Note: the PDK is modified. The flow below ran on ASAP7 with modified .lib files, in which the cells' delays, pin capacitances and power were randomly rescaled. The results are therefore not those of the original ASAP7. The other PDK files (.lef, .gds, wire RC) are unchanged.

$ cat config.mk
export PLATFORM = asap7
export DESIGN_NAME = spectrum_peak_scan_flat
export DESIGN_NICKNAME = d
export VERILOG_FILES = /design/src/rtl/spectrum_peak_scan_if.sv /design/src/rtl/spectrum_peak_scan.sv /design/src/flat_wrapper.sv
export SDC_FILE = /design/constraint.sdc
export NUM_CORES = 1
export LEC_CHECK = 0
export BUFFER_PORTS_ARGS = -buffer_cell BUFx2_ASAP7_75t_R
export CORE_UTILIZATION = 55
export CORNER = TC
export CTS_CLUSTER_DIAMETER = 5
export CTS_CLUSTER_SIZE = 28
export DETAILED_ROUTE_END_ITERATION = 10
export PLACE_DENSITY = 0.85
export SYNTH_ARGS = -nofsm -noshare
export SYNTH_HDL_FRONTEND = slang
export SYNTH_SLANG_ARGS = --single-unit
export TC_NLDM_LIB_FILES = /design/modified/asap7sc7p5t_AO_RVT_TT_nldm_211120.lib /design/modified/asap7sc7p5t_INVBUF_RVT_TT_nldm_220122.lib /design/modified/asap7sc7p5t_OA_RVT_TT_nldm_211120.lib /design/modified/asap7sc7p5t_SIMPLE_RVT_TT_nldm_211120.lib /design/modified/asap7sc7p5t_SEQ_RVT_TT_nldm_220123.lib
export TNS_END_PERCENT = 100
$ cat constraint.sdc
# times in ps, capacitances in fF
create_clock -name clk_256k -period 1105 [get_ports clk_256k]
set_input_delay 0 -clock clk_256k [delete_from_list [all_inputs] [get_ports clk_256k]]
set_output_delay 0 -clock clk_256k [all_outputs]
set_load 1 [all_outputs]
$ cat src/rtl/spectrum_peak_scan_if.sv
// RAM read port and peak-result bundle for spectrum_peak_scan.
// freq2/peak_mag2 are present only when SECOND_PEAK_EN is defined.
interface spectrum_peak_scan_if #(
    parameter int DW = 16,
    parameter int AW = 8
);
    logic          wr_done;
    logic [DW-1:0] rd_data;
    logic [AW-1:0] rd_addr;
    logic          busy;
    logic          freq_valid;
    logic [AW-1:0] freq;
    logic [DW-1:0] peak_mag;
    logic          no_peak;
`ifdef SECOND_PEAK_EN
    logic [AW-1:0] freq2;
    logic [DW-1:0] peak_mag2;

    modport master (
        input  wr_done, rd_data,
        output rd_addr, busy, freq_valid, freq, peak_mag, no_peak, freq2, peak_mag2
    );
    modport slave (
        output wr_done, rd_data,
        input  rd_addr, busy, freq_valid, freq, peak_mag, no_peak, freq2, peak_mag2
    );
`else
    modport master (
        input  wr_done, rd_data,
        output rd_addr, busy, freq_valid, freq, peak_mag, no_peak
    );
    modport slave (
        output wr_done, rd_data,
        input  rd_addr, busy, freq_valid, freq, peak_mag, no_peak
    );
`endif
endinterface

$ cat src/rtl/spectrum_peak_scan.sv
// Scans bins START_BIN..END_BIN of the FFT magnitude RAM and reports the largest bin.
// Optional second-largest tracking is enabled by defining SECOND_PEAK_EN.
module spectrum_peak_scan #(
    parameter int DW        = 16,
    parameter int AW        = 8,
    parameter int START_BIN = 1,
    parameter int END_BIN   = 120,
    parameter int RD_LAT    = 1,
    parameter int THRESH    = 0
) (
    input  logic                clk_256k,
    input  logic                rst_n,
    spectrum_peak_scan_if.master bus
);

    localparam logic [DW-1:0] THR       = DW'(THRESH);
    localparam logic [AW-1:0] FIRST_BIN = AW'(START_BIN);
    localparam logic [AW-1:0] LAST_BIN  = AW'(END_BIN);
    localparam logic [2:0]    DRAIN_LEN = 3'(RD_LAT);

    typedef enum logic [1:0] {S_IDLE, S_ISSUE, S_DRAIN, S_DONE} state_t;

    state_t        r_state;
    state_t        w_state_nxt;
    logic          w_start;
    logic          w_finish;
    logic          w_trig;
    logic          w_last_addr;
    logic          w_drain_end;
    logic          w_cmp;
    logic [AW-1:0] w_cmp_addr;

    logic          r_wr_done_q;
    logic [AW-1:0] r_rd_addr;
    logic          r_busy;
    logic [2:0]    r_drain_cnt;
    logic          r_vld_p [RD_LAT];
    logic [AW-1:0] r_addr_p [RD_LAT];

    logic [DW-1:0] r_max;
    logic [AW-1:0] r_idx;
    logic          r_found;
    logic          r_freq_valid;
    logic [AW-1:0] r_freq;
    logic [DW-1:0] r_peak_mag;
    logic          r_no_peak;

    function automatic logic f_beats(input logic [DW-1:0] sample, input logic [DW-1:0] cur);
        return (sample > cur) && (sample > THR);
    endfunction

    assign w_trig      = bus.wr_done & ~r_wr_done_q;
    assign w_last_addr = (r_rd_addr == LAST_BIN);
    assign w_drain_end = (r_drain_cnt == DRAIN_LEN);
    assign w_cmp       = r_vld_p[RD_LAT-1];
    assign w_cmp_addr  = r_addr_p[RD_LAT-1];

    always_comb begin
        w_state_nxt = r_state;
        w_start     = 1'b0;
        w_finish    = 1'b0;
        case (r_state)
            S_IDLE, S_DONE: begin
                if (w_trig) begin
                    w_state_nxt = S_ISSUE;
                    w_start     = 1'b1;
                end
            end
            S_ISSUE: begin
                if (w_last_addr) w_state_nxt = S_DRAIN;
            end
            S_DRAIN: begin
                if (w_drain_end) begin
                    w_state_nxt = S_DONE;
                    w_finish    = 1'b1;
                end
            end
        endcase
    end

    // Stage p0: address issue and control state
    always_ff @(posedge clk_256k or negedge rst_n) begin
        if (!rst_n) begin
            r_state     <= S_IDLE;
            r_wr_done_q <= 1'b0;
            r_rd_addr   <= '0;
            r_busy      <= 1'b0;
            r_drain_cnt <= '0;
            for (int i = 0; i < RD_LAT; i++) r_vld_p[i] <= 1'b0;
        end else begin
            r_state     <= w_state_nxt;
            r_wr_done_q <= bus.wr_done;
            r_vld_p[0]  <= (r_state == S_ISSUE);
            for (int i = 1; i < RD_LAT; i++) r_vld_p[i] <= r_vld_p[i-1];
            if (w_start) begin
                r_rd_addr <= FIRST_BIN;
                r_busy    <= 1'b1;
            end else if (r_state == S_ISSUE && !w_last_addr) begin
                r_rd_addr <= r_rd_addr + AW'(1);
            end
            if (w_finish) r_busy <= 1'b0;
            r_drain_cnt <= (r_state == S_DRAIN) ? r_drain_cnt + 3'd1 : 3'd0;
        end
    end

    // Stage p1..pRD_LAT: address travels with the RAM read latency
    always_ff @(posedge clk_256k) begin
        r_addr_p[0] <= r_rd_addr;
        for (int i = 1; i < RD_LAT; i++) r_addr_p[i] <= r_addr_p[i-1];
    end

`ifdef SECOND_PEAK_EN
    logic [DW-1:0] r_max2;
    logic [AW-1:0] r_idx2;
    logic [AW-1:0] r_freq2;
    logic [DW-1:0] r_peak_mag2;

    always_ff @(posedge clk_256k or negedge rst_n) begin
        if (!rst_n) begin
            r_max2      <= '0;
            r_idx2      <= '0;
            r_freq2     <= '0;
            r_peak_mag2 <= '0;
        end else begin
            if (w_start) begin
                r_max2 <= '0;
                r_idx2 <= FIRST_BIN;
            end else if (w_cmp) begin
                // A displaced maximum becomes the runner-up
                if (f_beats(bus.rd_data, r_max)) begin
                    r_max2 <= r_max;
                    r_idx2 <= r_idx;
                end else if (f_beats(bus.rd_data, r_max2)) begin
                    r_max2 <= bus.rd_data;
                    r_idx2 <= w_cmp_addr;
                end
            end
            if (w_finish) begin
                r_freq2     <= r_idx2;
                r_peak_mag2 <= r_max2;
            end
        end
    end

    assign bus.freq2     = r_freq2;
    assign bus.peak_mag2 = r_peak_mag2;
`endif

    // Stage compare and result latch
    always_ff @(posedge clk_256k or negedge rst_n) begin
        if (!rst_n) begin
            r_max        <= '0;
            r_idx        <= '0;
            r_found      <= 1'b0;
            r_freq_valid <= 1'b0;
            r_freq       <= '0;
            r_peak_mag   <= '0;
            r_no_peak    <= 1'b0;
        end else begin
            if (w_start) begin
                r_max        <= '0;
                r_idx        <= FIRST_BIN;
                r_found      <= 1'b0;
                r_freq_valid <= 1'b0;
                r_no_peak    <= 1'b0;
            end else if (w_cmp && f_beats(bus.rd_data, r_max)) begin
                r_max   <= bus.rd_data;
                r_idx   <= w_cmp_addr;
                r_found <= 1'b1;
            end
            if (w_finish) begin
                r_freq       <= r_idx;
                r_peak_mag   <= r_max;
                r_no_peak    <= ~r_found;
                r_freq_valid <= 1'b1;
            end
        end
    end

    assign bus.rd_addr    = r_rd_addr;
    assign bus.busy       = r_busy;
    assign bus.freq_valid = r_freq_valid;
    assign bus.freq       = r_freq;
    assign bus.peak_mag   = r_peak_mag;
    assign bus.no_peak    = r_no_peak;

endmodule

$ cat src/flat_wrapper.sv
// flat-port wrapper written by rule: the top's interface ports become plain ports
module spectrum_peak_scan_flat 
#(
    parameter int DW        = 16,
    parameter int AW        = 8,
    parameter int START_BIN = 1,
    parameter int END_BIN   = 120,
    parameter int RD_LAT    = 1,
    parameter int THRESH    = 0
)
  (clk_256k, rst_n, bus_wr_done, bus_rd_data, bus_rd_addr, bus_busy, bus_freq_valid, bus_freq, bus_peak_mag, bus_no_peak);
  spectrum_peak_scan_if #(.DW(DW), .AW(AW)) bus_i ();
  input  logic clk_256k;
  input  logic rst_n;
  input wire logic [$bits(bus_i.wr_done)-1:0] bus_wr_done;
  input wire logic [$bits(bus_i.rd_data)-1:0] bus_rd_data;
  output wire logic [$bits(bus_i.rd_addr)-1:0] bus_rd_addr;
  output wire logic [$bits(bus_i.busy)-1:0] bus_busy;
  output wire logic [$bits(bus_i.freq_valid)-1:0] bus_freq_valid;
  output wire logic [$bits(bus_i.freq)-1:0] bus_freq;
  output wire logic [$bits(bus_i.peak_mag)-1:0] bus_peak_mag;
  output wire logic [$bits(bus_i.no_peak)-1:0] bus_no_peak;
  assign bus_i.wr_done = bus_wr_done;
  assign bus_i.rd_data = bus_rd_data;
  assign bus_rd_addr = bus_i.rd_addr;
  assign bus_busy = bus_i.busy;
  assign bus_freq_valid = bus_i.freq_valid;
  assign bus_freq = bus_i.freq;
  assign bus_peak_mag = bus_i.peak_mag;
  assign bus_no_peak = bus_i.no_peak;
  spectrum_peak_scan #(.DW(DW), .AW(AW), .START_BIN(START_BIN), .END_BIN(END_BIN), .RD_LAT(RD_LAT), .THRESH(THRESH)) u_core (.clk_256k(clk_256k), .rst_n(rst_n), .bus(bus_i));
endmodule
$ cat asap7_excerpts/config.mk
# Some lines of asap7/config.mk
# The design's config.mk overrides what is set with ?=.
export DONT_USE_CELLS          = *x1p*_ASAP7* *xp*_ASAP7*
export DONT_USE_CELLS          += SDF* ICG*
export PLACE_DENSITY ?= 0.60
export MIN_ROUTING_LAYER       ?= M2
export MIN_CLK_ROUTING_LAYER   ?= M4
export MAX_ROUTING_LAYER       ?= M7
$ cat asap7_excerpts/tech.lef
# Some lines of asap7/lef/asap7_tech_1x_201209.lef
LAYER M1
  TYPE ROUTING ;
  DIRECTION VERTICAL ;
  PITCH 0.036 ;
  WIDTH 0.018 ;
END M1
LAYER M2
  TYPE ROUTING ;
  DIRECTION HORIZONTAL ;
  WIDTH 0.018 ;
  PITCH 0.045 0.036 ;
END M2
LAYER M3
  TYPE ROUTING ;
  DIRECTION VERTICAL ;
  PITCH 0.036 ;
  WIDTH 0.018 ;
END M3
LAYER M4
  TYPE ROUTING ;
  DIRECTION HORIZONTAL ;
  PITCH 0.048 ;
  WIDTH 0.024 ;
END M4
LAYER M5
  TYPE ROUTING ;
  DIRECTION VERTICAL ;
  PITCH 0.048 ;
  WIDTH 0.024 ;
END M5
LAYER M6
  TYPE ROUTING ;
  DIRECTION HORIZONTAL ;
  PITCH 0.064 ;
  WIDTH 0.032 ;
END M6
LAYER M7
  TYPE ROUTING ;
  DIRECTION VERTICAL ;
  PITCH 0.064 ;
  WIDTH 0.032 ;
  TYPE ROUTING ;
  DIRECTION VERTICAL ;
END M7
# Some lines of asap7/lef/asap7sc7p5t_28_R_1x_220121a.lef
SITE asap7sc7p5t
  CLASS CORE ;
  SIZE 0.054 BY 0.270 ;
END asap7sc7p5t
$ cat asap7_excerpts/setRC.tcl
# Some lines of asap7/setRC.tcl
# kohm/um and fF/um, for estimates until the routed wires are extracted.
set_layer_rc -layer M2 -resistance 4.62311E-02 -capacitance 1.84542E-01
set_layer_rc -layer M3 -resistance 3.63251E-02 -capacitance 1.53955E-01
set_layer_rc -layer M4 -resistance 2.03083E-02 -capacitance 1.89434E-01
set_layer_rc -layer M5 -resistance 1.93005E-02 -capacitance 1.71593E-01
set_layer_rc -layer M6 -resistance 1.18619E-02 -capacitance 1.76146E-01
set_layer_rc -layer M7 -resistance 1.25311E-02 -capacitance 1.47030E-01
set_wire_rc -signal -resistance 3.23151E-02 -capacitance 1.73323E-01
set_wire_rc -clock -resistance 5.13971E-02 -capacitance 1.44549E-01
$ cat asap7_excerpts/modified/cells.lib
/* Modified .lib (not the original ASAP7 values) */
/* An excerpt, not the whole library; the values are the modified ones that the flow read. Cells:
   for some kinds of gate, the type with the most total area after synthesis of run 1. Some cells of
   the worst setup path after synthesis of run 1 are included. Delay tables are given for some arcs
   of that path, cut to the rows and columns near its slews and loads. Where several tables fit an
   arc's edges, the slowest sets its delay; tables that set no delay on this path are left out. The
   other tables are samples, cut to their first index points. Units and nominal conditions, the same
   in each file, are given once. Other cells, attributes and tables are omitted. */
/* /design/modified/asap7sc7p5t_AO_RVT_TT_nldm_211120.lib (modified) */
library (asap7sc7p5t_AO_RVT_TT_nldm_211120) {
  delay_model : table_lookup;
  capacitive_load_unit (1,ff);
  leakage_power_unit : "1pW";
  time_unit : "1ps";
  voltage_unit : "1V";
  nom_voltage : 0.7;
  lu_table_template (delay_template_7x7_x1) {
    variable_1 : input_net_transition;
    variable_2 : total_output_net_capacitance;
  }
  cell (AO21x1_ASAP7_75t_R) {
    area : 0.08748;
    leakage_power () {
      value : 141.96;
    }
    pin (Y) {
      direction : output;
      function : "(A1 * A2) + (B)";
      timing () {
        related_pin : "A1";
        timing_sense : positive_unate;
        timing_type : combinational;
        cell_rise (delay_template_7x7_x1) {
          index_1 ("20, 40");
          index_2 ("0.72, 1.44");
          values ( \
            "19.2007, 22.3734", \
            "22.2794, 25.5063" \
          );
        }
      }
    }
    pin (A1) {
      direction : input;
      capacitance : 0.711712;
      rise_capacitance : 0.711712;
      fall_capacitance : 0.700773;
    }
    pin (A2) {
      direction : input;
      capacitance : 0.729626;
      rise_capacitance : 0.729626;
      fall_capacitance : 0.729101;
    }
    pin (B) {
      direction : input;
      capacitance : 0.730543;
      rise_capacitance : 0.722573;
      fall_capacitance : 0.730543;
    }
  }
}
/* /design/modified/asap7sc7p5t_INVBUF_RVT_TT_nldm_220122.lib (modified) */
library (asap7sc7p5t_INVBUF_RVT_TT_nldm_211120) {
  lu_table_template (delay_template_7x7_x1) {
    variable_1 : input_net_transition;
    variable_2 : total_output_net_capacitance;
  }
  cell (BUFx2_ASAP7_75t_R) {
    area : 0.0729;
    leakage_power () {
      value : 275.581;
    }
    pin (Y) {
      direction : output;
      function : "A";
    }
    pin (A) {
      direction : input;
      capacitance : 0.55565;
      rise_capacitance : 0.55565;
      fall_capacitance : 0.555599;
    }
  }
  cell (BUFx4f_ASAP7_75t_R) {
    area : 0.11664;
    pin (Y) {
      direction : output;
      function : "A";
      timing () {
        related_pin : "A";
        timing_sense : positive_unate;
        timing_type : combinational;
        cell_rise (delay_template_7x7_x1) {
          index_1 ("80, 160, 320");
          index_2 ("2.88, 5.76, 11.52");
          values ( \
            "27.8626, 30.7342, 35.7902", \
            "35.5233, 38.6459, 43.8103", \
            "45.2108, 48.7608, 54.2108" \
          );
        }
      }
    }
    pin (A) {
      direction : input;
      capacitance : 1.04436;
      rise_capacitance : 1.04436;
      fall_capacitance : 1.0439;
    }
  }
  cell (INVx1_ASAP7_75t_R) {
    area : 0.04374;
    leakage_power () {
      value : 110.503;
    }
    pin (Y) {
      direction : output;
      function : "!A";
      timing () {
        related_pin : "A";
        timing_sense : negative_unate;
        timing_type : combinational;
        cell_rise (delay_template_7x7_x1) {
          index_1 ("5, 10, 20");
          index_2 ("0.72, 1.44");
          values ( \
            "6.28551, 8.95554", \
            "7.91642, 10.5705", \
            "10.5498, 13.8944" \
          );
        }
      }
    }
    pin (A) {
      direction : input;
      capacitance : 0.737714;
      rise_capacitance : 0.737714;
      fall_capacitance : 0.73738;
    }
  }
}
/* /design/modified/asap7sc7p5t_OA_RVT_TT_nldm_211120.lib (modified) */
library (asap7sc7p5t_OA_RVT_TT_nldm_211120) {
  lu_table_template (delay_template_7x7_x1) {
    variable_1 : input_net_transition;
    variable_2 : total_output_net_capacitance;
  }
  power_lut_template (power_template_7x7_x1) {
    variable_1 : input_transition_time;
    variable_2 : total_output_net_capacitance;
  }
  cell (OA211x2_ASAP7_75t_R) {
    area : 0.11664;
    leakage_power () {
      value : 364.426;
    }
    pin (Y) {
      direction : output;
      function : "(A1 * B * C) + (A2 * B * C)";
      timing () {
        related_pin : "C";
        timing_sense : positive_unate;
        timing_type : combinational;
        when : "(A1 * A2 * B)";
        cell_fall (delay_template_7x7_x1) {
          index_1 ("5, 10");
          index_2 ("1.44, 2.88, 5.76");
          values ( \
            "56.9889, 63.2335, 73.1742", \
            "59.5178, 65.7987, 75.7164" \
          );
        }
      }
      internal_power () {
        related_pin : "C";
        when : "(!A1 * A2 * B)";
        rise_power (power_template_7x7_x1) {
          index_1 ("5, 10");
          index_2 ("1.44, 2.88");
          values ( \
            "0.173328, 0.179022", \
            "0.171513, 0.177335" \
          );
        }
      }
    }
    pin (A1) {
      direction : input;
      capacitance : 0.575949;
      rise_capacitance : 0.570085;
      fall_capacitance : 0.575949;
    }
    pin (A2) {
      direction : input;
      capacitance : 0.609951;
      rise_capacitance : 0.609648;
      fall_capacitance : 0.609951;
    }
    pin (B) {
      direction : input;
      capacitance : 0.464698;
      rise_capacitance : 0.464698;
      fall_capacitance : 0.457308;
    }
    pin (C) {
      direction : input;
      capacitance : 0.477256;
      rise_capacitance : 0.477256;
      fall_capacitance : 0.46711;
    }
  }
  cell (OAI21x1_ASAP7_75t_R) {
    area : 0.11664;
    pin (Y) {
      direction : output;
      function : "(!A1 * !A2) + (!B)";
      timing () {
        related_pin : "A1";
        timing_sense : negative_unate;
        timing_type : combinational;
        cell_rise (delay_template_7x7_x1) {
          index_1 ("20, 40, 80");
          index_2 ("5.76, 11.52, 23.04");
          values ( \
            "53.702, 87.9549, 156.589", \
            "64.2219, 98.1662, 166.526", \
            "83.8345, 119.25, 187.82" \
          );
        }
      }
    }
    pin (A1) {
      direction : input;
      capacitance : 1.31263;
      rise_capacitance : 1.31263;
      fall_capacitance : 1.29452;
    }
    pin (A2) {
      direction : input;
      capacitance : 1.12395;
      rise_capacitance : 1.12395;
      fall_capacitance : 1.12386;
    }
    pin (B) {
      direction : input;
      capacitance : 1.47581;
      rise_capacitance : 1.47329;
      fall_capacitance : 1.47581;
    }
  }
}
/* /design/modified/asap7sc7p5t_SIMPLE_RVT_TT_nldm_211120.lib (modified) */
library (asap7sc7p5t_SIMPLE_RVT_TT_nldm_211120) {
  lu_table_template (delay_template_7x7_x1) {
    variable_1 : input_net_transition;
    variable_2 : total_output_net_capacitance;
  }
  power_lut_template (power_template_7x7_x1) {
    variable_1 : input_transition_time;
    variable_2 : total_output_net_capacitance;
  }
  cell (AND2x2_ASAP7_75t_R) {
    area : 0.08748;
    leakage_power () {
      value : 181.241;
    }
    pin (Y) {
      direction : output;
      function : "(A * B)";
      timing () {
        related_pin : "A";
        timing_sense : positive_unate;
        timing_type : combinational;
        cell_rise (delay_template_7x7_x1) {
          index_1 ("5, 10, 20");
          index_2 ("1.44, 2.88");
          values ( \
            "26.8816, 31.8385", \
            "28.5572, 33.4992", \
            "31.7508, 36.6844" \
          );
        }
      }
    }
    pin (A) {
      direction : input;
      capacitance : 0.541325;
      rise_capacitance : 0.541325;
      fall_capacitance : 0.526515;
    }
    pin (B) {
      direction : input;
      capacitance : 0.589481;
      rise_capacitance : 0.589148;
      fall_capacitance : 0.589481;
    }
  }
  cell (MAJx2_ASAP7_75t_R) {
    area : 0.13122;
    leakage_power () {
      value : 393.282;
    }
    pin (Y) {
      direction : output;
      function : "(A * B) + (A * C) + (B * C)";
      timing () {
        related_pin : "A";
        timing_sense : positive_unate;
        timing_type : combinational;
        cell_rise (delay_template_7x7_x1) {
          index_1 ("5, 10");
          index_2 ("1.44, 2.88, 5.76");
          values ( \
            "19.8439, 23.3652, 29.344", \
            "21.1947, 24.709, 30.6875" \
          );
        }
      }
    }
    pin (A) {
      direction : input;
      capacitance : 0.507975;
      rise_capacitance : 0.507666;
      fall_capacitance : 0.507975;
    }
    pin (B) {
      direction : input;
      capacitance : 0.958553;
      rise_capacitance : 0.950955;
      fall_capacitance : 0.958553;
    }
    pin (C) {
      direction : input;
      capacitance : 0.815159;
      rise_capacitance : 0.815159;
      fall_capacitance : 0.814451;
    }
  }
  cell (NAND2x1_ASAP7_75t_R) {
    area : 0.08748;
    leakage_power () {
      value : 168.786;
    }
    pin (Y) {
      direction : output;
      function : "(!A) + (!B)";
      timing () {
        related_pin : "A";
        timing_sense : negative_unate;
        timing_type : combinational;
        cell_rise (delay_template_7x7_x1) {
          index_1 ("5, 10");
          index_2 ("0.72, 1.44");
          values ( \
            "10.5846, 13.6081", \
            "12.3343, 15.4571" \
          );
        }
      }
      internal_power () {
        related_pin : "B";
        rise_power (power_template_7x7_x1) {
          index_1 ("5, 10, 20");
          index_2 ("0.72, 1.44, 2.88");
          values ( \
            "0.14736, 0.153222, 0.15797", \
            "0.141563, 0.146156, 0.151468", \
            "0.135828, 0.139322, 0.144616" \
          );
        }
      }
    }
    pin (A) {
      direction : input;
      capacitance : 0.980281;
      rise_capacitance : 0.980281;
      fall_capacitance : 0.944431;
    }
    pin (B) {
      direction : input;
      capacitance : 0.980428;
      rise_capacitance : 0.978955;
      fall_capacitance : 0.980428;
    }
  }
  cell (NOR2x1_ASAP7_75t_R) {
    area : 0.08748;
    leakage_power () {
      value : 151.816;
    }
    pin (Y) {
      direction : output;
      function : "(!A * !B)";
      timing () {
        related_pin : "A";
        timing_sense : negative_unate;
        timing_type : combinational;
        cell_rise (delay_template_7x7_x1) {
          index_1 ("5, 10");
          index_2 ("0.72, 1.44, 2.88");
          values ( \
            "11.1104, 14.469, 21.0856", \
            "12.9104, 16.2955, 22.9465" \
          );
        }
      }
    }
    pin (A) {
      direction : input;
      capacitance : 0.851156;
      rise_capacitance : 0.819182;
      fall_capacitance : 0.851156;
    }
    pin (B) {
      direction : input;
      capacitance : 0.864603;
      rise_capacitance : 0.864603;
      fall_capacitance : 0.862503;
    }
  }
  cell (OR3x1_ASAP7_75t_R) {
    area : 0.08748;
    leakage_power () {
      value : 119.532;
    }
    pin (Y) {
      direction : output;
      function : "(A) + (B) + (C)";
      timing () {
        related_pin : "A";
        timing_sense : positive_unate;
        timing_type : combinational;
        cell_rise (delay_template_7x7_x1) {
          index_1 ("5, 10, 20");
          index_2 ("0.72, 1.44, 2.88");
          values ( \
            "13.3047, 16.365, 22.1807", \
            "14.9804, 18.0349, 23.8598", \
            "17.8554, 20.9173, 26.7486" \
          );
        }
      }
    }
    pin (A) {
      direction : input;
      capacitance : 0.597424;
      rise_capacitance : 0.597424;
      fall_capacitance : 0.595306;
    }
    pin (B) {
      direction : input;
      capacitance : 0.558593;
      rise_capacitance : 0.54716;
      fall_capacitance : 0.558593;
    }
    pin (C) {
      direction : input;
      capacitance : 0.558881;
      rise_capacitance : 0.546383;
      fall_capacitance : 0.558881;
    }
  }
  cell (TIEHIx1_ASAP7_75t_R) {
    area : 0.04374;
    leakage_power () {
      value : 1.12235;
    }
    pin (H) {
      direction : output;
      function : "1";
    }
  }
  cell (XOR2x2_ASAP7_75t_R) {
    area : 0.16038;
    leakage_power () {
      value : 416.373;
    }
    pin (Y) {
      direction : output;
      function : "(A * !B) + (!A * B)";
      timing () {
        related_pin : "A";
        timing_sense : positive_unate;
        timing_type : combinational;
        when : "!B";
        cell_fall (delay_template_7x7_x1) {
          index_1 ("40, 80");
          index_2 ("1.44, 2.88, 5.76");
          values ( \
            "34.3061, 37.6317, 43.0843", \
            "43.5037, 46.9907, 52.6103" \
          );
        }
      }
    }
    pin (A) {
      direction : input;
      capacitance : 0.84717;
      rise_capacitance : 0.772015;
      fall_capacitance : 0.84717;
    }
    pin (B) {
      direction : input;
      capacitance : 0.894269;
      rise_capacitance : 0.894269;
      fall_capacitance : 0.88719;
    }
  }
}
/* /design/modified/asap7sc7p5t_SEQ_RVT_TT_nldm_220123.lib (modified) */
library (asap7sc7p5t_SEQ_RVT_TT_nldm_220123) {
  lu_table_template (delay_template_7x7) {
    variable_1 : input_net_transition;
    variable_2 : total_output_net_capacitance;
  }
  power_lut_template (passive_power_template_7x1) {
    variable_1 : input_transition_time;
  }
  cell (DFFASRHQNx1_ASAP7_75t_R) {
    area : 0.37908;
    leakage_power () {
      value : 551.14;
    }
    pin (QN) {
      direction : output;
      function : "IQN";
      timing () {
        related_pin : "CLK";
        timing_sense : non_unate;
        timing_type : rising_edge;
        cell_fall (delay_template_7x7) {
          index_1 ("5, 10");
          index_2 ("2.88, 5.76");
          values ( \
            "71.9212, 86.2905", \
            "73.7716, 88.1407" \
          );
        }
      }
    }
    pin (CLK) {
      direction : input;
      capacitance : 0.541592;
      rise_capacitance : 0.541592;
      fall_capacitance : 0.539482;
      internal_power () {
        when : "(!D * !RESETN * !SETN * !QN)";
        rise_power (passive_power_template_7x1) {
          index_1 ("5, 10, 20");
          values ( \
            "0.328427, 0.324853, 0.31885" \
          );
        }
      }
    }
    pin (D) {
      direction : input;
      capacitance : 0.657164;
      rise_capacitance : 0.657164;
      fall_capacitance : 0.653743;
    }
    pin (RESETN) {
      direction : input;
      capacitance : 0.865554;
      rise_capacitance : 0.865554;
      fall_capacitance : 0.862669;
    }
    pin (SETN) {
      direction : input;
      capacitance : 1.26296;
      rise_capacitance : 1.26037;
      fall_capacitance : 1.26296;
    }
    ff (IQN,IQNN) {
      clear : "!SETN";
      clocked_on : "CLK";
      next_state : "!D";
      preset : "!RESETN";
    }
  }
}
(results with the modified .lib)
After elaboration in Yosys (flattened, before gate mapping)
Memory sizes are Yosys's and may differ from the RTL's. Index checks and enable logic that the tools add are counted.

Memories kept: 1. Register bits after elaboration: 67. Output and inout port bits: 35. Bits in writable memories: 8. Word-level logic and storage cells: 61.

Memory list: u_core.r_addr_p (words 1, bits a word 8, read ports 1, clocked after Yosys merged registers in 0, wr ports 1, line spectrum_peak_scan.sv:38) `logic [AW-1:0] r_addr_p [RD_LAT];`.

Order comparisons: 2. Reduce and logical (&&, ||, !) cells: 10. Mux-type cells: 22. Bitwise gates (word level): 3. Eq/ne operators: 8. Add/sub/neg operators: 2.

Operators with widths (number): two-way mux 16 bit (2); two-way mux 8 bit (4); > comparator 16 x 1 -> 1 bit (second input constant) (1); > comparator 16 bit (1); two-way mux 1 bit (11); adder 8 x 1 -> 8 bit (second input constant) (1); equality test 8 x 7 -> 1 bit (second input constant) (1); two-way mux 2 bit (3); inequality test 2 x 1 -> 1 bit (second input constant) (3); case mux 2 bit (3 select lines) (1); nonzero test 2 bit (3); equality test 2 bit (second input constant) (2); adder 3 x 1 -> 3 bit (second input constant) (1); equality test 3 x 1 -> 1 bit (second input constant) (1); logical AND 1 bit (3); two-way mux 3 bit (1); AND reduction 3 bit (1); equality test 2 x 1 -> 1 bit (second input constant) (1); logical NOT 2 bit (1); NOT 1 bit (2); OR reduction 2 bit (1); AND 1 bit (1); logical NOT 1 bit (1).

Depth between registers and ports, before layout
Gate-level depths: netlist of run 1.

Depth in word-level cells: 6. Gate-level depth with buffers: 7. Mapped depth without buffers: 6.

Worst setup path before layout of run 1
Ideal clock, no wire load.

Path kind: reg2reg. Start: reg u_core.r_max[7]. End: reg u_core.r_max[8]. Path buffers: 1. Path slack: 689.5 ps. Data arrival time: 394.9 ps. Stages on the path, launching flop included: 8. Path through: DFFASRHQNx1 > XOR2x2 > OA211x2 > OA211x2 > AO221x2 > OAI21x1 > BUFx4f > AO21x1.

Longest elaborated chain between the ends: 4.

RTL lines: from (decl) (line spectrum_peak_scan.sv:40) `logic [DW-1:0] r_max;`; from (signal assigned) (line spectrum_peak_scan.sv:167) `r_max <= bus.rd_data;`; > comparator 16 bit (line spectrum_peak_scan.sv:49) `return (sample > cur) && (sample > THR);`; logical AND 1 bit (line spectrum_peak_scan.sv:49); logical AND 1 bit (line spectrum_peak_scan.sv:166) `end else if (w_cmp && f_beats(bus.rd_data, r_max)) begin`; nonzero test 2 bit (no source line).

No other way between the ends. A chain may end at the register's enable or synchronous reset.

Worst setup path in the final report of run 1
Start: reg u_core.r_max[15]. End: reg u_core.r_max[11].

Same word-level chain as after synthesis.

The excerpt's cells in the synthesized netlist of run 1
Cells by type: DFFASRHQNx1 (number 67, area 25.398 sq um); OA211x2 (number 28, area 3.266 sq um); NAND2x1 (number 32, area 2.799 sq um); AND2x2 (number 23, area 2.012 sq um); AO21x1 (number 23, area 2.012 sq um); XOR2x2 (number 11, area 1.764 sq um); INVx1 (number 40, area 1.750 sq um); NOR2x1 (number 18, area 1.575 sq um); BUFx2 (number 16, area 1.166 sq um); OAI21x1 (number 7, area 0.816 sq um); OR3x1 (number 6, area 0.525 sq um); MAJx2 (number 2, area 0.262 sq um); BUFx4f (number 1, area 0.117 sq um); TIEHIx1 (number 1, area 0.044 sq um); other types (18) (number 90, area 12.422 sq um); all cells (number 365, area 55.929 sq um).

Slew, load and delay along the worst setup path after synthesis of run 1
Ideal clock, no wire load.

Path kind: reg2reg. Clock arrival at the launching flip-flop: 0.0 ps.

Arcs: DFFASRHQNx1 (arc CLK->QN, transitions rise->fall, slew at the input 0.0 ps, fanout 4, load 3.15 fF, arc delay 71.4 ps, arrival at the output 71.4 ps); XOR2x2 (arc A->Y, transitions fall->fall, slew at the input 42.7 ps, fanout 1, load 0.47 fF, arc delay 32.7 ps, arrival at the output 104.1 ps); OA211x2 (arc C->Y, transitions fall->fall, slew at the input 8.5 ps, fanout 3, load 1.72 fF, arc delay 60.0 ps, arrival at the output 164.1 ps); OA211x2 (arc B->Y, transitions fall->fall, slew at the input 25.5 ps, fanout 1, load 0.66 fF, arc delay 61.7 ps, arrival at the output 225.8 ps); AO221x2 (arc B1->Y, transitions fall->fall, slew at the input 19.9 ps, fanout 7, load 4.71 fF, arc delay 43.9 ps, arrival at the output 269.7 ps); OAI21x1 (arc A1->Y, transitions fall->rise, slew at the input 24.7 ps, fanout 7, load 7.99 fF, arc delay 69.4 ps, arrival at the output 339.1 ps); BUFx4f (arc A->Y, transitions rise->rise, slew at the input 118.4 ps, fanout 10, load 8.33 fF, arc delay 36.8 ps, arrival at the output 375.9 ps); AO21x1 (arc A1->Y, transitions rise->rise, slew at the input 20.7 ps, fanout 1, load 0.66 fF, arc delay 19.0 ps, arrival at the output 394.9 ps).

Data arrival time: 394.9 ps. Data required time: 1084.4 ps. Path slack: 689.5 ps.

(results with the modified .lib)
==> results of run 1 <==
[registers in the layout, indices dropped and copies added, names as in the netlist, 2 cells and up]
signal	flops
u_core.r_addr_p	8
u_core.r_idx	8
u_core.r_drain_cnt	3
u_core.r_max	16
u_core.bus.freq	8
u_core.bus.rd_addr	8
u_core.bus.peak_mag	16
u_core.r_state	2
[final timing paths]
check                                                           to                               from  cells past startpoint  slack [ps]
worst max-delay path                  u_core.r_max[11]$_DFFE_PN0P_       u_core.r_max[15]$_DFFE_PN0P_                      7         540
worst min-delay path                u_core.bus.freq[1]$_DFFE_PN0P_                              rst_n                      4        -0.7
worst max register to register        u_core.r_max[11]$_DFFE_PN0P_       u_core.r_max[15]$_DFFE_PN0P_                      7         540
worst min register to register       u_core.r_addr_p[0][7]$_DFF_P_  u_core.bus.rd_addr[7]$_DFFE_PN0P_                      1          64
max in group asynchronous       u_core.bus.peak_mag[1]$_DFFE_PN0P_                              rst_n                      4        1048
min in group clk_256k                 u_core.r_wr_done_q$_DFF_PN0_                        bus_wr_done                      6           5
[worst max-delay path, stage by stage, from the launching register on]
cell	delay, ps
DFFASRHQNx1	94
XOR2x1	33
AND5x2	70
AND5x2	54
AOI221x1	99
OAI21x1	110
BUFx3	53
AO21x1	25
[cells in the final DEF, fill, tap and decap left out, types with 10 or more instances in the layout]
cell         netlist  layout
NOR2x1            18      18
DFFASRHQNx1       67      67
BUFx2             16      70
INVx1             40      40
OA211x2           28      28
NAND2x1           32      32
XOR2x2            11      11
AND2x2            23      23
OA21x2            27      27
AO21x1            23      23
AND3x1            10      10
TIEHIx1            1      67
[kinds of logic after synthesis]
logic type,synth area share [%]
flops,49.6
simple gates,18.3
compound gates,21.3
fa+ha+maj,0.469
other cells,0.0782
xor+xnor,4.61
buf+inv,5.68
[power breakdown]
part / switching (mW) / total (mW) / leakage, nW / internal, mW
Sequential: 0.0224 / 0.159 / 23.9 / 0.136
Combinational: 0.0699 / 0.136 / 55.8 / 0.0665
Clock: 0.0329 / 0.0460 / 2.92 / 0.0131
Total: 0.125 / 0.341 / 82.7 / 0.216
[area by class of cell]
cell class	count	area, um^2	share of cell area, %
Clock buffer	11	0.875	1.33
Clock inverter	5	0.452	0.688
Inverter	40	1.75	2.66
Multi-Input combinational cell	231	25.0	38.0
Sequential cell	75	27.7	42.2
Tap cell	74	2.16	3.29
Tie cell	67	2.93	4.46
Timing Repair Buffer	65	4.80	7.30
[routing by layer]
layer | vias to the layer above | global-route usage (%) | share of wire [%]
M1 | 1420 | - | -
M7 | - | 0 | 0
M4 | 49 | 2.54 | 11
M2 | 2016 | 20.0 | 36
M3 | 257 | 16.8 | 50
M6 | 0 | 0 | 0
M5 | 0 | 2.74 | 3.5
[through the flow]
stage | setup slack, ps | cells | hold slack [ps]
floorplan | 689 | 431 | -22.6
global placement | 560 | 544 | 3.72
detailed placement | 551 | 544 | 3.53
CTS | 545 | 568 | 1.54
global route | 521 | 568 | 0.320
finish | 540 | 568 | -0.659
==> summary.md, run 1 <==
| Metric | Value |
|---|---|
| Top-count cell post-synth | DFFASRHQNx1 |
| Iteration-0 DRC Markers | 129 |
| Setup bufs post-CTS | 0 |
| Leakage | 82.7 nW |
| Peak supply drop | 1590 uV |
| Antenna cell count | 0 |
| Core ar. | 100 um^2 |
| Total GRT Usage | 8.52% |
| Final Instance Area | 65.7 um^2 |
| WL/cell | 1.72 um |
| CTS max path bufs | 2 |
| Die ar. | roughly 150 um^2 |
| GR Overflow Total | 0 |
| HPWL Detailed | between 600 and 700 um |
| WL final | 978 um |
| Root buffer cell | BUFx2 |
| Ranking of synthesized cells by area | DFFASRHQNx1, OA211x2, NAND2x1 |
| Max Cap Viol | 0 |
| Worst hold path type | primary input to asynchronous set/reset pin |
| Vias in the first global route | 3585 |
| Detail Route Antenna Nets | 0 |
| Vias per inst | ~6.6 |
| Clk_skew | roughly 6.2 ps |
| Synth Instances | 365 |
| Final nets | 508 |
| Slew HR | 32.0% |
| Synth Cell Area | 55.9 um^2 |
| Top cell type by total area after synthesis | DFFASRHQNx1 |
| Synth warnings | 1 |
| Synth async-reset ratio | around nine tenths |
| Status | complete, but fails checks |
| Flops & latches, synth | between 70 and 80 |
| Hold Slack | -0.659 ps |
| Most frequent cells after synthesis | DFFASRHQNx1, INVx1, NAND2x1 |
| Setup CP Type | register to register |
| Detailed-route DRC error count | 0 |
| Critical path capture point type | register |
| Avg Cell Area, Syn | between 0.15 and 0.2 um^2 |
| CTS Buf Count | 9 |
| M3 wire length | 487 um |
| Pre-Repair DR Iteration Count | 6 |
| Share of the synthesized area in the top cell type | approximately 45% |
| Post-synth top flop | DFFASRHQNx1 |
| FILL cells | 508 |
| Clock latency on the worst-skew pair | approximately 56 ps |
| Fin crit share | 51.1% |
| Syn-to-layout area delta | 17.4% |
| Final hold violation count | 1 |
| Post-CTS Hold Fix Bufs | 8 |
| Seq/Total Area, Yosys | 49.6% |
| Die height | 12.1 um |
| Synth cell types | 32 |
| WP data arrival | 603 ps |
| Post-cts repair resize count | 0 |
| RePlAce Congestion | 0.533 |
| H-Tree Level Count | 3 |
| First-pass GRT wire length | 1.67 mm |
| Routed wl M4 | between 100 and 150 um |
| Clk sinks | 75 |
| IO Port Bufs | 53 |
| Critical Path Fanout Max | 25 |
| Pwr Total | 341 uW |
| Clk slew on worst S/H paths | about 36 ps |
| RSZ-0062 raised after global routing | false |
| Core Util, Final | between 60% and 70% |
| Via count | approximately 3700 |
| Setup violators final | 0 |
| Setup TNS Final | 0 ps |
| Num ports | 54 |
| Worst setup SP type | register |
| Slew Viols, Final | 0 |
| CP Data Required Time | approximately 1100 ps |
| Pin count of the biggest net entering global routing | 68 |
| Fmax | 1770 MHz |
| Dpl cell area | about 64 um^2 |
| Pwr Density | 5200 nW/um^2 |
| Failing checks | negative hold slack |
| Share of cells above drive strength 1 | 37.4% |
| Slew @ Worst Pin | 218 ps |
| Period minus WS final | about 560 ps |
| M2 wire length | 348 um |
| CTS tree | built |
| Starting Density | 55.7% |
| Die X | 12.1 um |
| Site Rows | 37 |
(Power assumes the default switching activity.)
==> run 2: changes to the inputs <==
==> constraint.sdc (replaced) <==
# times in ps, capacitances in fF
create_clock -name clk_256k -period 570 [get_ports clk_256k]
set_input_delay 0 -clock clk_256k [delete_from_list [all_inputs] [get_ports clk_256k]]
set_output_delay 0 -clock clk_256k [all_outputs]
set_load 1 [all_outputs]
(results with the modified .lib)
==> summary.md, run 2 (synthesis results as in run 1) <==
| Metric | Value |
|---|---|
| Root buffer cell | BUFx2 |
| Most frequent cells in the layout | BUFx2, DFFASRHQNx1, TIEHIx1, INVx1, NAND2x1 |
| Clk_skew | 6.11 ps (-0.0576 ps) |
| Slew Viols, Final | 0 (unchanged) |
| Max Cap Viol | 0 (unchanged) |
| Post-CTS Hold Fix Bufs | 9 (+1) |
| Slew @ Worst Pin | 215 ps (-2.40 ps) |
| CTS tree | built |
| Share of cells above drive strength 1 | 37.8% (+0.38 points) |
| Hold Slack | -4.81 ps (-4.15 ps) |
| Post-cts repair resize count | 0 (unchanged) |
| CTS max path bufs | 2 (unchanged) |
| Critical Path Fanout Max | 25 (unchanged) |
| Most common library cell in the layout ignoring fill and taps | BUFx2 |
| Detailed-route DRC error count | 0 (unchanged) |
| RePlAce Congestion | 0.528 (-1.1%) |
| First-pass GRT wire length | 1.66 mm (-0.78%) |
| Die ar. | 146 um^2 (unchanged) |
| Period minus WS final | 456 ps (-109 ps) |
| Clock latency on the worst-skew pair | 58 ps (+2 ps) |
| Pre-Repair DR Iteration Count | 4 (-2) |
| RSZ-0062 raised after global routing | false |
| Fmax | 2190 MHz (+24%) |
| Critical path capture point type | register |
| Setup TNS Final | 0 ps (unchanged) |
| WL/cell | 1.75 um (+1.9%) |
| Pin count of the biggest net entering global routing | 68 (unchanged) |
| Final hold violation count | 3 (+2) |
| HPWL Detailed | 697 um (+1.4%) |
| Die height | 12.1 um (unchanged) |
| Clk slew on worst S/H paths | 42 ps (+6 ps) |
| Peak supply drop | 3320 uV (+110%) |
| Vias per inst | 6.72 (+2.1%) |
| FILL cells | 508 (unchanged) |
| Slew HR | 32.8% (+0.75 points) |
| Fin crit share | 80.1% (+29 points) |
| Iteration-0 DRC Markers | 79 (-39%) |
| IO Port Bufs | 53 (unchanged) |
| Syn-to-layout area delta | 19.1% |
| Die X | 12.1 um (unchanged) |
| CP Data Required Time | 607 ps (-537 ps) |
| Worst hold path type | primary input to asynchronous set/reset pin |
| Setup CP Type | register to register |
| Total GRT Usage | 8.55% (+0.029 points) |
| Site Rows | 37 (unchanged) |
| Antenna cell count | 0 (unchanged) |
| Clk sinks | 75 (unchanged) |
| CTS Buf Count | 9 (unchanged) |
| Pre-CTS setup slack | 126 ps (-425 ps) |
| Pwr Density | 10100 nW/um^2 (+94%) |
| Starting Density | 55.7% (unchanged) |
| Status | complete, but fails checks |
| GR Overflow Total | 0 (unchanged) |
| Setup bufs post-CTS | 0 (unchanged) |
| Worst setup SP type | register |
| Final nets | 511 (+0.59%) |
| Via count | 3839 (+2.6%) |
| Core ar. | 100 um^2 (unchanged) |
| Detail Route Antenna Nets | 0 (unchanged) |
| PnR worst setup slack | 114 ps (-426 ps) |
| WL final | 1.00 mm (+2.5%) |
| Num ports | 54 (unchanged) |
| Vias in the first global route | 3571 (-0.39%) |
| Failing checks | negative hold slack |
| Setup violators final | 0 (unchanged) |
| WP data arrival | 493 ps (-110 ps) |
| Leakage | 83.6 nW (+1.1%) |
| H-Tree Level Count | 3 (unchanged) |
run 2: cell count changes in the layout (fill, tap and decap cells not counted):
cell and delta:
BUFx2 +1, CKINVDCx6p67 +1, BUFx4f -1, CKINVDCx5p33 +2, INVx5 -1, BUFx4 -1, BUFx3 +2
run 2: power breakdown:
part	internal, mW	switching [mW]	total (mW)
combinational	0.130	0.137	0.267
clock	0.0221	0.0726	0.0947
sequential	0.264	0.0439	0.308
run 2: critical path: stages, from the launching register on:
cell	delay (ps)
DFFASRHQNx1	96
XOR2x1	33
AND5x2	70
OAI21x1	27
NAND2x1	94
OAI21x1	46
BUFx3	42
AOI21x1	18
run 2: area by class of cell:
class	instances	area, um^2	share of cell area (%)
clock buffers	9	0.656	0.985
repair buffers	68	5.04	7.58
inverters	40	1.75	2.63
multi-input cells	231	25.0	37.5
clock inverters	7	1.34	2.01
well taps	74	2.16	3.24
tie cells	67	2.93	4.40
flip-flops and latches	75	27.7	41.6
run 2: path summary, 6_finish.rpt:
| path | to | from | depth (start not counted) | slack [ps] |
|---|---|---|---|---|
| min in group clk_256k | u_core.r_max[15]$_DFFE_PN0P_ | bus_rd_data[15] | 5 | 9 |
| worst min-delay path | u_core.bus.freq[4]$_DFFE_PN0P_ | rst_n | 4 | -5 |
| worst max register to register | u_core.r_found$_DFFE_PN0P_ | u_core.r_max[15]$_DFFE_PN0P_ | 7 | 114 |
| worst min register to register | u_core.r_addr_p[0][7]$_DFF_P_ | u_core.bus.rd_addr[7]$_DFFE_PN0P_ | 1 | 58 |
| worst max-delay path | u_core.r_found$_DFFE_PN0P_ | u_core.r_max[15]$_DFFE_PN0P_ | 7 | 114 |
| max in group asynchronous | u_core.r_drain_cnt[0]$_DFF_PN0_ | rst_n | 4 | 517 |
run 2: per-layer routing:
metal,share of wire [%],up-vias,track usage (%),routed length [um]
M1,-,1427,-,-
M2,36,2117,19.0,356
M3,51,251,17.4,508
M4,10,44,2.49,102
M5,3.3,0,3.16,33
M6,0,0,0,0
M7,0,-,0,0
run 2: metrics by stage:
step                power, mW  instance area, um^2  utilization, %  instances
floorplan               0.524                 58.8               -        431
global placement        0.575                 63.9            63.7        546
detailed placement      0.580                 63.9            63.7        546
CTS                     0.671                 66.6            66.4        571
global route            0.692                 66.6            66.4        571
finish                  0.670                 66.6            66.4        571
==> run 3: changes to the inputs <==
--- a/config.mk
+++ b/config.mk
@@ -6,7 +6,7 @@
 export NUM_CORES = 1
 export LEC_CHECK = 0
 export BUFFER_PORTS_ARGS = -buffer_cell BUFx2_ASAP7_75t_R
-export CORE_UTILIZATION = 55
+export CORE_UTILIZATION = 53
 export CORNER = TC
 export CTS_CLUSTER_DIAMETER = 5
 export CTS_CLUSTER_SIZE = 28
==> constraint.sdc (replaced) <==
# times in ps, capacitances in fF
create_clock -name clk_256k -period 390 [get_ports clk_256k]
set_input_delay 0 -clock clk_256k [delete_from_list [all_inputs] [get_ports clk_256k]]
set_output_delay 0 -clock clk_256k [all_outputs]
set_load 1 [all_outputs]
(results with the modified .lib)
==> summary.md, run 3 (synthesis results as in run 1) <==
| Metric | Value |
|---|---|
| Total internal power | 656 uW (+58%) |
| CP Data Required Time | 424 ps (-183 ps) |
| Share of power burned in registers | 42.0% (-4.0 points) |
| Worst r2r src | u_core.r_max[7]$_DFFE_PN0P_ |
| Final non-filler cell total | 604 (+5.8%) |
| Worst hold path type | primary input to asynchronous set/reset pin |
| Fmax | 2560 MHz (+17%) |
| Critical path capture point type | register |
| CTS tree | built |
| Root buffer cell | BUFx2 |
| Critical Path Fanout Max | 5 (-80%) |
| First-pass GRT wire length | 1.75 mm (+5.6%) |
| Worst setup SP type | register |
| Syn-to-layout area delta | 24.3% |
| Clock power share | 13.1% (-1.0 points) |
| Pre-Repair DR Iteration Count | 3 (-1) |
| Core ar. | 102 um^2 (+1.6%) |
| Final hold violation count | 0 (-3) |
| Die X | 12.3 um (+1.6%) |
| WL/cell | 1.76 um (+0.39%) |
| Placed Cells | 568 (+4.0%) |
| PnR worst setup slack | -0.783 ps (-114 ps) |
| Pwr Density | 14900 nW/um^2 (+48%) |
| RSZ-0062 raised after global routing | true |
| Max Cap Viol | 0 (unchanged) |
| Pin count of the biggest net entering global routing | 44 (-35%) |
| Slowest cell on crit path | DFFASRHQNx1 |
| Routed wl M4 | 122 um (+20%) |
| WL final | 1.06 mm (+6.2%) |
| CP most frequent cell | OA211x2 |
| Setup violators final | 1 (+1) |
| Clk_skew | 6.93 ps (+0.812 ps) |
| Starting Density | 54.9% (-0.88 points) |
| Worst path cell trace | XOR2x2 -> OA211x2 -> OA211x2 -> AO221x2 -> BUFx6f -> OA211x2 -> AOI211x1 |
| Cell depth of the worst flop-to-flop path | 7 (unchanged) |
| Worst path buffer plus inverter count | 1 (unchanged) |
| Leakage | 94.9 nW (+14%) |
| Critical path depth | 7 (unchanged) |
| Status | complete, but fails checks |
| Worst path max stage delay | 75 ps (-21 ps) |
| Setup CP Type | register to register |
| Final nets | 544 (+6.5%) |
| Combinational power share | 44.8% (+5.0 points) |
| Reg2reg setup slack | -0.8 ps (-114 ps) |
| Switching share of total power | 36.6% (-1.2 points) |
| CTS Buf Count | 9 (unchanged) |
| Via count | 3989 (+3.9%) |
| FILL cells | 512 (+0.79%) |
| Num ports | 54 (unchanged) |
| HPWL Detailed | 755 um (+8.3%) |
| Most frequent cells in the layout | BUFx2, DFFASRHQNx1, TIEHIx1, INVx1, NAND2x1 |
| Register area | 27.7 um^2 (unchanged) |
| Crit path launch | u_core.r_max[7]$_DFFE_PN0P_ |
| Core Util, Final | 68.2% (+1.8 points) |
| Detail Route Antenna Nets | 0 (unchanged) |
| Die height | 12.3 um (+1.6%) |
| Total GRT Usage | 8.92% (+0.37 points) |
| Antenna cell count | 0 (unchanged) |
| M3 wire length | 537 um (+5.7%) |
| CTS max path bufs | 2 (unchanged) |
| Crit path to | u_core.r_idx[7]$_DFFE_PN0P_ |
| H-Tree Level Count | 3 (unchanged) |
| Setup TNS Final | -0.783 ps (-0.783 ps) |
| WP data arrival | 425 ps (-68 ps) |
| Period minus WS final | 391 ps (-65.6 ps) |
| Vias in the first global route | 3753 (+5.1%) |
| IO Port Bufs | 53 (unchanged) |
| CP delay by family, top | compound AO/OA/AOI/OAI gates |
| Clk slew on worst S/H paths | 39 ps (-3 ps) |
| Hold Slack | 2.62 ps (+7.43 ps) |
| Multi-input logic area | 25.1 um^2 (+0.58%) |
| Clock latency on the worst-skew pair | 57 ps (about the same) |
| Site Rows | 37 (unchanged) |
| Peak supply drop | 5060 uV (+52%) |
| Iteration-0 DRC Markers | 69 (-13%) |
| Most common library cell in the layout ignoring fill and taps | BUFx2 |
| RePlAce Congestion | 0.582 (+10%) |
| Slew @ Worst Pin | 183 ps (-32.0 ps) |
| Worst r2r dst | u_core.r_idx[7]$_DFFE_PN0P_ |
| Slew HR | 42.8% (+10 points) |
| Share of cells above drive strength 1 | 41.5% (+3.7 points) |
| Clk sinks | 75 (unchanged) |
| Total net switching power | 378 uW (+49%) |
| Failing checks | negative setup slack |
| Die ar. | 151 um^2 (+3.1%) |
| M2 wire length | 364 um (+2.2%) |
| GR Overflow Total | 0 (unchanged) |
| Fin crit share | 100% (+20 points) |
| Detailed-route DRC error count | 0 (unchanged) |
| Slew Viols, Final | 0 (unchanged) |
| Vias per inst | 6.60 (-1.8%) |
==> run 3: cell count changes in the layout (fill, tap and decap cells not counted), sizes merged <==
cell,delta
CKINVDC,-2
AO221,+1
INV,+1
BUF,+33
==> run 3: power groups by stage <==
stage	sequential, mW	clock (mW)	combinational [mW]
2_1_floorplan	0.450	0	0.317
3_3_place_gp	0.443	0	0.434
3_5_place_dp	0.445	0	0.440
4_1_cts	0.434	0.137	0.454
5_1_grt	0.439	0.145	0.486
6_report	0.435	0.136	0.464
==> run 3: through the flow <==
stage          power [mW]  instance area, um^2  worst slack (ps)
2_1_floorplan       0.766                 58.8             -23.3
3_3_place_gp        0.877                 66.2              2.82
3_5_place_dp        0.885                 66.2             -5.26
4_1_cts              1.03                 69.1             0.661
5_1_grt              1.07                 69.5             -6.04
6_report             1.03                 69.5            -0.783
==> run 3: final cells by class <==
cell class                      instances  area share (%)
Sequential cell                        75            39.9
Inverter                               40            2.52
Clock buffer                           10            1.15
Tap cell                               74            3.10
Multi-Input combinational cell        232            36.1
Tie cell                               67            4.21
Clock inverter                          6            1.13
Timing Repair Buffer                  100            11.9
==> run 3: what timing repair did <==
action / in CTS / in global routing
gates cloned: 1 / 1
setup endpoints to repair: 24 / 24
gates resized for setup: 0 / 2
pin swaps: 5 / 6
hold buffers: 11 / 0
endpoints found under the hold margin: 46 / 0
setup buffers: 3 / 4
==> run 3: how the worst min path moves through the flow <==
stage / slack [ps] / to / startpoint / cells past startpoint
CTS: 2 / u_core.r_wr_done_q$_DFF_PN0_ / bus_wr_done / 6
finish: 3 / u_core.r_drain_cnt[2]$_DFF_PN0_ / rst_n / 6
floorplan: -23 / u_core.bus.busy$_DFFE_PN0P_ / rst_n / 0
global placement: 4 / u_core.r_wr_done_q$_DFF_PN0_ / bus_wr_done / 1
global route: 0.2 / u_core.r_wr_done_q$_DFF_PN0_ / bus_wr_done / 6
detailed placement: 4 / u_core.r_wr_done_q$_DFF_PN0_ / bus_wr_done / 1
==> run 3: layer usage <==
layer / GRT usage [%] / part of all wire, %
M2: 20.2 / 34
M3: 17.9 / 50
M4: 2.77 / 11
M5: 3.16 / 3.7
M6: 0 / 0
M7: 0 / 0
==> run 3: worst register-to-register path: stages (launching register included) <==
cell and delay [ps]:
DFFASRHQNx1 75, XOR2x2 29, OA211x2 59, OA211x2 66
AO221x2 48, BUFx6f 21, OA211x2 51, AOI211x1 19
